## config.mk

```make
export PLATFORM = asap7
export DESIGN_NAME = irq_ctl
export DESIGN_NICKNAME = d
export VERILOG_FILES = /design/src/rtl/irq_ctl.sv
export SDC_FILE = /design/constraint.sdc
export NUM_CORES = 1
export LEC_CHECK = 0
export BUFFER_PORTS_ARGS = -buffer_cell BUFx2_ASAP7_75t_R
export CORE_MARGIN = 1.5
export CORE_UTILIZATION = 59
export CORNER = BC
export CTS_CLUSTER_SIZE = 12
export DETAILED_ROUTE_END_ITERATION = 12
export GPL_ROUTABILITY_DRIVEN = 0
export PLACE_DENSITY = 0.84
export SYNTH_ARGS = -nofsm -noshare
export SYNTH_HDL_FRONTEND = slang
export SYNTH_SLANG_ARGS = --single-unit
```

## constraint.sdc

```tcl
# times in ps, capacitances in fF
create_clock -name clk -period 421 [get_ports clk]
set_input_delay 42.1 -clock clk [delete_from_list [all_inputs] [get_ports clk]]
set_output_delay 42.1 -clock clk [all_outputs]
set_load 3 [all_outputs]
```

## src/rtl/irq_ctl.sv

```systemverilog
// ---------------------------------------------------------------------------
// irq_ctl -- vectored interrupt controller for a 65C02 core.
//
// Takes N_IRQ asynchronous interrupt sources plus one NMI source and turns
// them into the core's IRQ / NMI request lines. Each IRQ channel is maskable
// and can be level- or edge-triggered. Channel 0 has the highest priority.
// The vector address for the requested or serviced channel is driven on
// `vec` so the core can fetch a per-channel handler address.
//
// Ports:
//   clk      CPU clock
//   RST      asynchronous reset, active-low
//   irq_src  raw interrupt requests (async, active-high)
//   nmi_src  raw NMI request (async, rising edge triggers)
//   sel/WE   register window select and write enable
//   A/DI/DO  register address, write data, combinational read data
//   IRQ      interrupt request to core (high while a channel is requested)
//   NMI      NMI request to core, held until nmi_ack
//   irq_ack  one-cycle pulse on IRQ vector fetch
//   nmi_ack  one-cycle pulse on NMI vector fetch
//   vec      vector address: VEC_BASE + 2*channel
//
// Register map (A):
//   0 MASK  RW, 1 = channel enabled
//   1 PEND  read pending; write-1-clears edge-mode bits
//   2 MODE  RW, 1 = edge-triggered
//   3 CUR   read {valid, 4'b0, idx}; any write is end-of-interrupt
// Bits at or above N_IRQ read 0 and ignore writes.
// ---------------------------------------------------------------------------
`timescale 1ns/1ps

module irq_ctl #(
    parameter int          N_IRQ    = 8,
    parameter logic [15:0] VEC_BASE = 16'hFFC0
) (
    input  logic             clk,
    input  logic             RST,
    input  logic [N_IRQ-1:0] irq_src,
    input  logic             nmi_src,
    input  logic             sel,
    input  logic             WE,
    input  logic [1:0]       A,
    input  logic [7:0]       DI,
    output logic [7:0]       DO,
    output logic             IRQ,
    output logic             NMI,
    input  logic             irq_ack,
    input  logic             nmi_ack,
    output logic [15:0]      vec
);

    typedef enum logic [1:0] {
        IDLE = 2'd0,
        REQ  = 2'd1,
        SVC  = 2'd2
    } state_t;

    localparam logic [1:0] ADDR_MASK = 2'd0;
    localparam logic [1:0] ADDR_PEND = 2'd1;
    localparam logic [1:0] ADDR_MODE = 2'd2;
    localparam logic [1:0] ADDR_CUR  = 2'd3;

    // ------------------------------------------------------------------
    // Synchronisers. s3 keeps the previous s2 so edges are detected on
    // already-synchronised data.
    // ------------------------------------------------------------------
    logic [N_IRQ-1:0] irq_s1, irq_s2, irq_s3;
    logic             nmi_s1, nmi_s2, nmi_s3;

    always_ff @(posedge clk or negedge RST) begin
        if (!RST) begin
            irq_s1 <= '0;
            irq_s2 <= '0;
            irq_s3 <= '0;
            nmi_s1 <= 1'b0;
            nmi_s2 <= 1'b0;
            nmi_s3 <= 1'b0;
        end else begin
            irq_s1 <= irq_src;
            irq_s2 <= irq_s1;
            irq_s3 <= irq_s2;
            nmi_s1 <= nmi_src;
            nmi_s2 <= nmi_s1;
            nmi_s3 <= nmi_s2;
        end
    end

    // ------------------------------------------------------------------
    // Register window decode
    // ------------------------------------------------------------------
    logic wr_en, wr_mask, wr_pend, wr_mode, eoi;

    always_comb begin
        wr_en   = sel & WE;
        wr_mask = wr_en & (A == ADDR_MASK);
        wr_pend = wr_en & (A == ADDR_PEND);
        wr_mode = wr_en & (A == ADDR_MODE);
        eoi     = wr_en & (A == ADDR_CUR);
    end

    logic [N_IRQ-1:0] mask, mode;

    always_ff @(posedge clk or negedge RST) begin
        if (!RST) begin
            mask <= '0;
            mode <= '0;
        end else begin
            if (wr_mask) mask <= DI[N_IRQ-1:0];
            if (wr_mode) mode <= DI[N_IRQ-1:0];
        end
    end

    // ------------------------------------------------------------------
    // Request arbitration
    // ------------------------------------------------------------------
    state_t           state, state_nxt;
    logic [N_IRQ-1:0] edge_pend, edge_set, eff_req, active;
    logic [N_IRQ-1:0] ack_clr, pend_clr, pend_nxt;
    logic             any_active, take_ack;
    logic [2:0]       winner;

    // Level channels see the synchronised line directly; edge channels see
    // their latched pending bit. PEND reads back exactly this view.
    always_comb begin
        edge_set   = irq_s2 & ~irq_s3 & mode;
        eff_req    = (mode & edge_pend) | (~mode & irq_s2);
        active     = eff_req & mask;
        any_active = |active;
    end

    // Lowest set index wins; scanning downward lets the lowest overwrite.
    always_comb begin
        winner = 3'd0;
        for (int i = N_IRQ - 1; i >= 0; i--) begin
            if (active[i]) winner = 3'(i);
        end
    end

    // Acknowledge only counts while a request is actually on the line; an
    // ack that races a dropped level source leaves nothing to service.
    always_comb begin
        take_ack = (state == REQ) & irq_ack & any_active;
        for (int i = 0; i < N_IRQ; i++) begin
            ack_clr[i] = take_ack & (winner == 3'(i));
        end
    end

    // Set beats clear. Bits of level channels are held at zero so a channel
    // switched back to edge mode never inherits a stale request.
    always_comb begin
        pend_clr = ack_clr;
        if (wr_pend) pend_clr = pend_clr | DI[N_IRQ-1:0];
        pend_nxt = mode & (edge_set | (edge_pend & ~pend_clr));
    end

    always_ff @(posedge clk or negedge RST) begin
        if (!RST) edge_pend <= '0;
        else      edge_pend <= pend_nxt;
    end

    // ------------------------------------------------------------------
    // IRQ FSM
    // ------------------------------------------------------------------
    always_ff @(posedge clk or negedge RST) begin
        if (!RST) state <= IDLE;
        else      state <= state_nxt;
    end

    always_comb begin
        state_nxt = state;
        IRQ       = 1'b0;
        case (state)
            IDLE: begin
                if (any_active) state_nxt = REQ;
            end
            REQ: begin
                IRQ = 1'b1;
                if (!any_active)  state_nxt = IDLE;
                else if (irq_ack) state_nxt = SVC;
            end
            SVC: begin
                if (eoi) state_nxt = IDLE;
            end
            default: state_nxt = IDLE;
        endcase
    end

    // Channel in service. Captured on the accepted ack, cleared on EOI.
    logic       cur_valid;
    logic [2:0] cur_idx;

    always_ff @(posedge clk or negedge RST) begin
        if (!RST) begin
            cur_valid <= 1'b0;
            cur_idx   <= 3'd0;
        end else if (take_ack) begin
            cur_valid <= 1'b1;
            cur_idx   <= winner;
        end else if ((state == SVC) && eoi) begin
            cur_valid <= 1'b0;
            cur_idx   <= 3'd0;
        end
    end

    // Vector tracks the live winner until service starts, then freezes on
    // the serviced channel so later arrivals cannot redirect the fetch.
    logic [2:0] vec_idx;

    always_comb begin
        vec_idx = (state == SVC) ? cur_idx : winner;
        vec     = VEC_BASE + {12'd0, vec_idx, 1'b0};
    end

    // ------------------------------------------------------------------
    // NMI latch: a fresh edge wins over a simultaneous acknowledge, and
    // edges while NMI is already up merge into the outstanding request.
    // ------------------------------------------------------------------
    logic nmi_q, nmi_edge;

    always_comb nmi_edge = nmi_s2 & ~nmi_s3;

    always_ff @(posedge clk or negedge RST) begin
        if (!RST) nmi_q <= 1'b0;
        else      nmi_q <= nmi_edge | (nmi_q & ~nmi_ack);
    end

    assign NMI = nmi_q;

    // ------------------------------------------------------------------
    // Read mux (zero-extended so unimplemented channels read 0)
    // ------------------------------------------------------------------
    always_comb begin
        DO = 8'h00;
        case (A)
            ADDR_MASK: DO = 8'(mask);
            ADDR_PEND: DO = 8'(eff_req);
            ADDR_MODE: DO = 8'(mode);
            ADDR_CUR:  DO = {cur_valid, 4'b0000, cur_idx};
            default:   DO = 8'h00;
        endcase
    end

endmodule

```

==> results of run 1 <==
==> Yosys cell counts (2+ instances only) <==
| library cell | count |
|---|---|
| OA211x2 | 6 |
| OR3x1 | 5 |
| AO32x1 | 5 |
| NAND2x1 | 16 |
| DFFASRHQNx1 | 58 |
| OAI22x1 | 5 |
| AND2x2 | 11 |
| OAI21x1 | 7 |
| AOI211x1 | 10 |
| AO21x1 | 27 |
| AND3x1 | 13 |
| AO211x2 | 2 |
| OR4x1 | 2 |
| INVx1 | 43 |
| AND4x1 | 2 |
| OA21x2 | 12 |
| AOI21x1 | 6 |
| AO221x1 | 3 |
| OA222x2 | 2 |
| OR2x4 | 2 |
| BUFx2 | 21 |
| NOR2x1 | 22 |
==> path summary, 6_finish.rpt <==
path                            start          to  slack [ps]
setup reg to reg              mode[0]  cur_idx[0]         192
setup / recovery              mode[5]      vec[3]         139
max in group asynchronous         RST   irq_s1[3]         354
hold / removal             irq_src[7]   irq_s1[7]           4
min in group asynchronous         RST   irq_s2[1]          32
hold reg to reg             irq_s1[0]   irq_s2[0]          29
==> per-layer routing <==
metal / routed length [µm] / up-vias / GRT usage, %
M5: 38 / 0 / 2.64
M7: 0 / - / 0
M4: 79 / 40 / 3.27
M6: 0 / 0 / 0
M3: 394 / 182 / 15.0
M1: - / 1101 / -
M2: 276 / 1569 / 16.1
==> power by group <==
part / leakage [µW] / internal, µW / total (µW) / switching [µW]
combinational: 0.0133 / 99.2 / 213 / 114
sequential: 0.00674 / 209 / 248 / 38.8
clock: 0.00134 / 82.4 / 166 / 83.5
total: 0.0213 / 391 / 626 / 236
==> cell families after synthesis <==
group / after synthesis / synth area share, %
compound gates: 88 / 24.5
simple gates: 74 / 15.4
buf+inv: 67 / 8.70
flops: 58 / 51.2
other cells: 2 / 0.204
==> flip-flops by register name (all words and copies together), names as in the netlist <==
register and flops:
irq_s3 8, cur_idx 3, nmi_s3 1, nmi_s1 1, cur_valid 1, irq_s1 8, irq_s2 8, state 2
mode 8, nmi_s2 1, NMI 1, mask 8, edge_pend 8
==> worst max-delay path: cells and delay by family, from the launching register on <==
kind	cells	cell delay (ps)
flops	1	59
simple gates	2	57
compound gates	2	41
buf+inv	2	35
==> per-stage QoR <==
step | instance area, µm² | power, µW | setup slack (ps) | std cells | utilization (%)
after floorplan | 45.9 | 425 | 214 | 358 | -
after global placement | 48.7 | 461 | 185 | 434 | 68.6
after detailed placement | 48.7 | 463 | 182 | 434 | 68.6
after CTS | 51.0 | 627 | 140 | 459 | 71.9
after global routing | 51.1 | 648 | 128 | 460 | 72.0
final | 51.1 | 626 | 139 | 460 | 72.0
==> cell type report <==
class,count,area share [%]
Clock inverter,4,0.685
Tie cell,71,6.08
Multi-Input combinational cell,162,33.5
Clock buffer,12,2.65
Inverter,44,3.80
Timing Repair Buffer,47,6.71
Sequential cell,58,43.0
Tap cell,62,3.54
==> qor.txt, run 1 <==
Leakage -> 0.0213 µW
Die ar. -> 133 µm²
Slew @ Worst Pin -> 185 ps
Detail Route Antenna Nets -> 0
worst-case clock buffer depth -> 2
achievable frequency -> 3.55 GHz
Worst Hold Class -> input pin to flip-flop
Distinct cells, synth -> 31
most frequent cells in the layout -> 68 x TIEHIx1, 58 x DFFASRHQNx1, 56 x BUFx2
status -> completed
# DRC -> 0
Max stage delay on crit path -> 59 ps
PwrDens -> 12300 mW/mm²
Slew HR -> 42.2%
Diodes inserted -> 0
sequential area share after synthesis -> 51.2%
share of layout cells above drive strength 1 -> 25.6%
largest net degree at the start of global routing -> 59
Post-CTS Resized -> 0
initial core utilization -> 60.5%
final worst-path cycle share -> 67.0%
first-pass GRT wire length -> 1300 µm
worst-skew pair later-pin latency -> 46 ps
Die Width -> 11.5 µm
total CTS buffers -> 9
total grt overflow -> 0
H-tree levels -> 3
WP data required -> 379 ps
clock sinks -> 58
area of the multi-input gates -> 17.1 µm²
CP Launch Type -> flip-flop
Via density -> 6.29
number of synthesis warnings -> 1
DR iter-0 viols -> 104
Final nets -> 418
MaxCap Viol Count -> 0
Critical-path top delay cell -> DFFASRHQNx1
Area growth syn-to-layout -> 19.0%
CTS root buffer -> BUFx2
TritonRoute pass-1 iters -> 3
via count -> 2892
number of hold buffers added after CTS -> 9
most common cell after layout, fill and taps aside -> TIEHIx1
Post-synth top flop -> DFFASRHQNx1
WP data arrival -> 240 ps
CTS tree -> built
unrepaired setup endpoints after global routing -> no
VDD IR max -> 3.11 mV
Post-Syn Instances -> 289
vias in the first global route -> 2765
postcts setup bufs -> 0
FF/Latch Area -> 22.0 µm²
final setup fails -> 0
Max Slew Vio Count -> 0
mapped cell area -> 42.9 µm²
CP cell instances -> INVx1 -> AOI211x1 -> OR4x1 -> AND3x1 -> AO21x1 -> BUFx2
row count -> 31
core area -> 71.0 µm²
setup TNS -> 0 ps
Synth area leader -> DFFASRHQNx1
Hold Vio Cnt, Final -> 0
FF-to-FF path depth -> 6
Port Buffers -> 37
Worst Path Max Fanout -> 5
final worst path period need -> 282 ps
Critical Path Sink Type -> output port
hold-critical path depth -> 2
DP Wirelength -> 597 µm
synth top area cells -> DFFASRHQNx1 51%, AO21x1 5.5%, NOR2x1 4.5%
Routed Wire Length -> 788 µm
Synth async-reset ratio -> 100%
routed length per instance -> 1.71 µm
top-area cell type share of the netlist area -> 51.2%
Clock transition at path regs -> 24 ps
Die H -> 11.5 µm
mean post-synth cell area -> 0.149 µm²
hold slack final -> 4.08 ps
Fillers -> 379
#FFs+latches synth -> 58
CP Class -> flip-flop to output port
num ports -> 51
GRT Overall Usage -> 7.53%
Fin Clk Skew -> 4.20 ps
Note: power is estimated with default switching activity, not from simulation.
==> run 2, diff against run 1 <==
--- a/config.mk
+++ b/config.mk
@@ -7,12 +7,12 @@
 export LEC_CHECK = 0
 export BUFFER_PORTS_ARGS = -buffer_cell BUFx2_ASAP7_75t_R
 export CORE_MARGIN = 1.5
-export CORE_UTILIZATION = 59
+export CORE_UTILIZATION = 57
 export CORNER = BC
 export CTS_CLUSTER_SIZE = 12
 export DETAILED_ROUTE_END_ITERATION = 12
 export GPL_ROUTABILITY_DRIVEN = 0
-export PLACE_DENSITY = 0.84
+export PLACE_DENSITY = 0.81
 export SYNTH_ARGS = -nofsm -noshare
 export SYNTH_HDL_FRONTEND = slang
 export SYNTH_SLANG_ARGS = --single-unit
==> constraint.sdc (replaced) <==
# times in ps, capacitances in fF
create_clock -name clk -period 291 [get_ports clk]
set_input_delay 29.1 -clock clk [delete_from_list [all_inputs] [get_ports clk]]
set_output_delay 29.1 -clock clk [all_outputs]
set_load 3 [all_outputs]
==> run 2 against run 1 <==
Net effect: via count increased by 6.1%; worst setup slack worse by 120 ps; utilization is 0.16 points higher; worst hold slack worse by 0.42 ps; sequential power grew 45%; clock skew down 0.81 ps; clock power up 33%; non-clock buffer count grew 17; final cell count is 3.7% higher; global-route usage about the same; critical path type unchanged; critical endpoint is now vec[1]; highest routed layer unchanged.
==> qor.txt, run 2 (synthesis results as in run 1) <==
Die Width -> 11.7 µm (+1.3%)
core area -> 72.3 µm² (+1.9%)
first-pass GRT wire length -> 1330 µm (+2.2%)
Port Buffers -> 37 (unchanged)
via count -> 3067 (+6.1%)
setup slack, reg-to-reg -> 69 ps (-123 ps)
DP Wirelength -> 611 µm (+2.4%)
Routed Wire Length -> 823 µm (+4.4%)
Area growth syn-to-layout -> 21.6%
status -> completed
Die H -> 11.7 µm (+1.3%)
Slew HR -> 38.8% (-3.4 points)
Detail Route Antenna Nets -> 0 (unchanged)
setup TNS -> 0 ps (unchanged)
VDD IR max -> 4.64 mV (+49%)
routed length per instance -> 1.73 µm (+0.72%)
Worst Path Max Fanout -> 5 (unchanged)
total CTS buffers -> 9 (unchanged)
CTS root buffer -> BUFx2
Leakage -> 0.0219 µW (+2.6%)
PwrDens -> 17100 mW/mm² (+40%)
TritonRoute pass-1 iters -> 4 (+1)
vias in the first global route -> 2794 (+1.0%)
largest net degree at the start of global routing -> 59 (unchanged)
GRT Overall Usage -> 7.57% (+0.039 points)
worst-case clock buffer depth -> 2 (unchanged)
Diodes inserted -> 0 (unchanged)
WP data arrival -> 239 ps (about the same)
CTS tree -> built
Final nets -> 435 (+4.1%)
Slew @ Worst Pin -> 196 ps (+10.9 ps)
most common cell after layout, fill and taps aside -> BUFx2
MaxCap Viol Count -> 0 (unchanged)
final setup fails -> 0 (unchanged)
final worst-path cycle share -> 92.0%
Fin Clk Skew -> 3.39 ps (-0.809 ps)
share of layout cells above drive strength 1 -> 28.7% (+3.0 points)
# DRC -> 0 (unchanged)
num ports -> 51 (unchanged)
Max Slew Vio Count -> 0 (unchanged)
unrepaired setup endpoints after global routing -> no
achievable frequency -> 3.74 GHz
clock sinks -> 58 (unchanged)
CP Launch Type -> flip-flop
CP Class -> flip-flop to output port
initial core utilization -> 59.4% (-1.1 points)
worst-skew pair later-pin latency -> 45 ps (about the same)
Via density -> 6.43 (+2.3%)
Worst Hold Class -> input pin to flip-flop
most frequent cells in the layout -> 74 x BUFx2, 68 x TIEHIx1, 58 x DFFASRHQNx1
Hold Vio Cnt, Final -> 0 (unchanged)
H-tree levels -> 3 (unchanged)
WP data required -> 262 ps (-117 ps)
final core utilization -> 72.2% (+0.16 points)
final worst path period need -> 268 ps
Die ar. -> 136 µm² (+2.6%)
Post-CTS Resized -> 0 (unchanged)
Clock transition at path regs -> 23 ps (about the same)
total grt overflow -> 0 (unchanged)
row count -> 31 (unchanged)
Critical Path Sink Type -> output port
DR iter-0 viols -> 114 (+9.6%)
## run 2: cell count changes in the layout (fill, tap and decap cells not counted)
cell	delta
INVx3	+1
BUFx2	+18
BUFx8	+2
INVx4	-2
BUFx12	-2
## run 2: critical path, cell delays in order, from the launching register on
cell and delay (ps):
DFFASRHQNx1 59, INVx1 19, AOI211x1 26, AO21x1 26, AOI21x1 16, AOI21x1 11, AO21x1 19, BUFx2 17
## run 2: where the power goes
group | internal, µW | switching (µW) | total [µW]
Sequential | 302 | 57.0 | 359
Clock | 105 | 115 | 221
Combinational | 147 | 166 | 313
## run 2: metal layers
metal / track usage (%) / vias up / routed length (µm)
M1: - / 1135 / -
M2: 16.6 / 1665 / 288
M3: 15.1 / 224 / 410
M4: 2.38 / 43 / 87
M5: 3.00 / 0 / 37
M6: 0 / 0 / 0
M7: 0 / - / 0
## run 2: cell type report
class	count	area, µm²
Sequential cell	58	22.0
Fill cell	387	20.1
Multi-Input combinational cell	162	17.1
Timing Repair Buffer	64	4.67
Tie cell	71	3.11
Inverter	44	1.94
Tap cell	62	1.81
Clock buffer	13	1.31
Clock inverter	3	0.248
## run 2: final timing paths
kind | startpoint | to | cells after the start
max reg2reg | mode[0] | cur_idx[0] | 6
min in group asynchronous | RST | irq_s1[2] | 1
max in group asynchronous | RST | cur_valid | 1
max | mode[5] | vec[1] | 7
min | irq_src[3] | irq_s1[3] | 3
min reg2reg | irq_s1[4] | irq_s2[4] | 1
## run 2: metrics by stage
stage                     setup WS [ps]  hold WS (ps)  power [µW]  cell area, µm²  std cells
after floorplan                    84.5          12.2         615            45.9        358
after global placement             77.7          30.1         667            48.7        434
after detailed placement           74.2          30.2         671            48.7        434
after CTS                          22.2          2.24         894            52.2        477
after global routing               12.1         0.895         924            52.2        477
final                              23.3          3.66         893            52.2        477
## run 2: what timing repair did
item / CTS / global route
setup buffers: 0 / 0
endpoints found under the hold margin: 25 / 0
hold buffers: 27 / 0
==> run 3, diff against run 2 <==
--- a/config.mk
+++ b/config.mk
@@ -5,14 +5,15 @@
 export SDC_FILE = /design/constraint.sdc
 export NUM_CORES = 1
 export LEC_CHECK = 0
+export ABC_AREA = 1
 export BUFFER_PORTS_ARGS = -buffer_cell BUFx2_ASAP7_75t_R
 export CORE_MARGIN = 1.5
-export CORE_UTILIZATION = 57
+export CORE_UTILIZATION = 58
 export CORNER = BC
 export CTS_CLUSTER_SIZE = 12
 export DETAILED_ROUTE_END_ITERATION = 12
 export GPL_ROUTABILITY_DRIVEN = 0
-export PLACE_DENSITY = 0.81
+export PLACE_DENSITY = 0.82
 export SYNTH_ARGS = -nofsm -noshare
 export SYNTH_HDL_FRONTEND = slang
 export SYNTH_SLANG_ARGS = --single-unit
==> run 3 against run 2 <==
Net effect: maximum frequency grew 1.6%; worst setup slack better by 4.1 ps; count of clock-buffer cells in the layout up 1; highest routed layer unchanged; critical path type unchanged.
==> qor.txt, run 3 <==
status -> completed
unrepaired setup endpoints after global routing -> no
Die ar. -> 139 µm² (+2.0%)
synth top area cells -> DFFASRHQNx1 49%, NOR2x1 7.8%, OAI21x1 5.7%
GRT Overall Usage -> 7.81% (+0.24 points)
clock sinks -> 58 (unchanged)
sequential area share after synthesis -> 49.0% (-2.2 points)
Slew @ Worst Pin -> 191 ps (-4.89 ps)
number of hold buffers added after CTS -> 19 (-30%)
Placement Setup Slack -> 77.3 ps (+3.13 ps)
vias in the first global route -> 2975 (+6.5%)
Worst Path Max Fanout -> 3 (-2)
Port Buffers -> 37 (unchanged)
Diodes inserted -> 0 (unchanged)
final core utilization -> 71.5% (-0.63 points)
worst-case clock buffer depth -> 2 (unchanged)
clock power share -> 26.3% (+1.6 points)
Synth async-reset ratio -> 100% (unchanged)
largest net degree at the start of global routing -> 59 (unchanged)
achievable frequency -> 3.79 GHz (+1.6%)
most frequent cells in the layout -> 68 x TIEHIx1, 67 x BUFx2, 58 x DFFASRHQNx1
via count -> 2981 (-2.8%)
Post-Syn Instances -> 312 (+8.0%)
WP data arrival -> 234 ps (-4 ps)
Fin Clk Skew -> 3.41 ps (+0.0264 ps)
final worst path period need -> 264 ps (-4.14 ps)
Worst Hold Class -> input pin to flip-flop
Post-CTS Resized -> 0 (unchanged)
Final nets -> 456 (+4.8%)
Max Slew Vio Count -> 0 (unchanged)
placed cells -> 464 (+6.9%)
mean post-synth cell area -> 0.144 µm² (-3.2%)
count leader, synth -> DFFASRHQNx1
top-area cell type share of the netlist area -> 49.0% (-2.2 points)
Synth area leader -> DFFASRHQNx1
CP Class -> flip-flop to output port
XOR/XNOR Fraction of Synth Area -> 0% (unchanged)
Via density -> 5.97 (-7.1%)
CTS tree -> built
Leakage -> 0.0237 µW (+8.5%)
TritonRoute pass-1 iters -> 3 (-1)
final setup fails -> 0 (unchanged)
core area -> 75.6 µm² (+4.5%)
WP data required -> 262 ps (about the same)
combinational fraction of design power -> 35.0% (about the same)
switching power share of the total -> 39.0% (+1.1 points)
Slew HR -> 40.4% (+1.5 points)
H-tree levels -> 3 (unchanged)
Post-synth top flop -> DFFASRHQNx1
Die Width -> 11.8 µm (+0.99%)
simple-gate share of the synthesized area -> 21.8% (+6.4 points)
Adder-Cell Fraction of Synth Area -> 0% (unchanged)
worst-skew pair later-pin latency -> 44 ps (about the same)
Clock transition at path regs -> 21 ps (-2 ps)
Hold Vio Cnt, Final -> 0 (unchanged)
Flop pwr share -> 38.7% (-1.5 points)
PwrDens -> 15700 mW/mm² (-8.2%)
DP Wirelength -> 642 µm (+5.1%)
mapped cell area -> 44.8 µm² (+4.5%)
Critical Path Sink Type -> output port
most common cell after layout, fill and taps aside -> TIEHIx1
routed length per instance -> 1.67 µm (-3.4%)
CTS root buffer -> BUFx2
CP Launch Type -> flip-flop
first-pass GRT wire length -> 1380 µm (+4.0%)
Routed Wire Length -> 832 µm (+1.1%)
total CTS buffers -> 9 (unchanged)
number of synthesis warnings -> 1 (unchanged)
Compound-Gate Fraction of Synth Area -> 19.1% (-5.4 points)
Die H -> 11.8 µm (+0.99%)
Area growth syn-to-layout -> 20.5%
initial core utilization -> 59.3% (about the same)
postcts setup bufs -> 0 (unchanged)
Sw Pwr -> 331 µW (-2.2%)
row count -> 32 (+3.2%)
non-filler cells, final -> 499 (+4.6%)
PnR Total Power -> 850 µW (-4.9%)
Fillers -> 406 (+4.9%)
total grt overflow -> 0 (unchanged)
worst setup margin -> 27.4 ps (+4.14 ps)
# DRC -> 0 (unchanged)
most instantiated cells after synthesis -> 58 x DFFASRHQNx1, 50 x INVx1, 40 x NOR2x1
VDD IR max -> 3.63 mV (-22%)
setup TNS -> 0 ps (unchanged)
MaxCap Viol Count -> 0 (unchanged)
final worst-path cycle share -> 90.6% (-1.4 points)
num ports -> 51 (unchanged)
DR iter-0 viols -> 100 (-12%)
largest family of logic cells by synthesized area -> simple AND/OR/NAND/NOR gates
share of layout cells above drive strength 1 -> 27.6% (-1.1 points)
Detail Route Antenna Nets -> 0 (unchanged)
Distinct cells, synth -> 26 (-16%)
#FFs+latches synth -> 58 (unchanged)
Pint -> 519 µW (-6.6%)
## run 3: cell types whose count changed after synthesis, moves of 7 or more
cell,change
NAND3x1,+10
NOR2x1,+18
INVx1,+7
NAND2x2,+9
OAI21x1,+15
AND2x2,-8
AOI211x1,-10
INVx2,+8
## run 3: area by class of cell
class | count | area (µm²) | area share [%]
Inverter | 63 | 3.03 | 5.61
Clock buffer | 14 | 1.49 | 2.75
Clock inverter | 1 | 0.0729 | 0.135
Multi-Input combinational cell | 171 | 18.4 | 34.0
Tap cell | 64 | 1.87 | 3.45
Timing Repair Buffer | 57 | 4.16 | 7.69
Tie cell | 71 | 3.11 | 5.74
Sequential cell | 58 | 22.0 | 40.7
## run 3: cell families after synthesis
family / count (synthesis)
flip-flops: 58
AND/OR/NAND/NOR: 92
other: 2
buffers and inverters: 81
AO/OA/AOI/OAI: 79
## run 3: through the flow
| stage | instance area, µm² | hold slack, ps |
|---|---|---|
| floorplan | 47.9 | 12.2 |
| finish | 54.1 | 2.86 |
| global placement | 51.0 | 30.2 |
| CTS | 54.0 | 0.875 |
| global route | 54.1 | 0.700 |
| detailed placement | 51.0 | 30.2 |
## run 3: layer usage
layer	vias up	global-route usage (%)	wire [µm]
M1	1146	-	-
M2	1637	16.4	285
M3	158	16.3	429
M4	40	2.92	82
M5	0	2.53	34
M6	0	0	0
M7	-	0	0
## run 3: path summary, 6_finish.rpt
path	from	slack, ps	end	cells after the start
worst min register to register	irq_s1[7]	29	irq_s2[7]	1
worst max-delay path	mode[4]	27	vec[1]	9
worst max register to register	mode[7]	82	edge_pend[5]	9
min in group asynchronous	RST	18	mode[7]	1
max in group asynchronous	RST	232	edge_pend[6]	1
worst min-delay path	DI[6]	3	edge_pend[6]	3
## run 3: power by group through the flow
stage	registers, µW	logic [µW]	clock network (µW)
after floorplan	332	243	0
after global placement	336	288	0
after detailed placement	337	291	0
after CTS	329	298	224
after global routing	332	312	234
final	329	297	223
## run 3: worst max-delay path, stage by stage (launching register included)
cell         delay, ps
DFFASRHQNx1         55
OR2x6               26
NAND2x2             10
NAND2x2             11
INVx1               10
OAI21x1              8
AOI21x1             19
NOR2x1              15
AO21x1              18
BUFx2               17
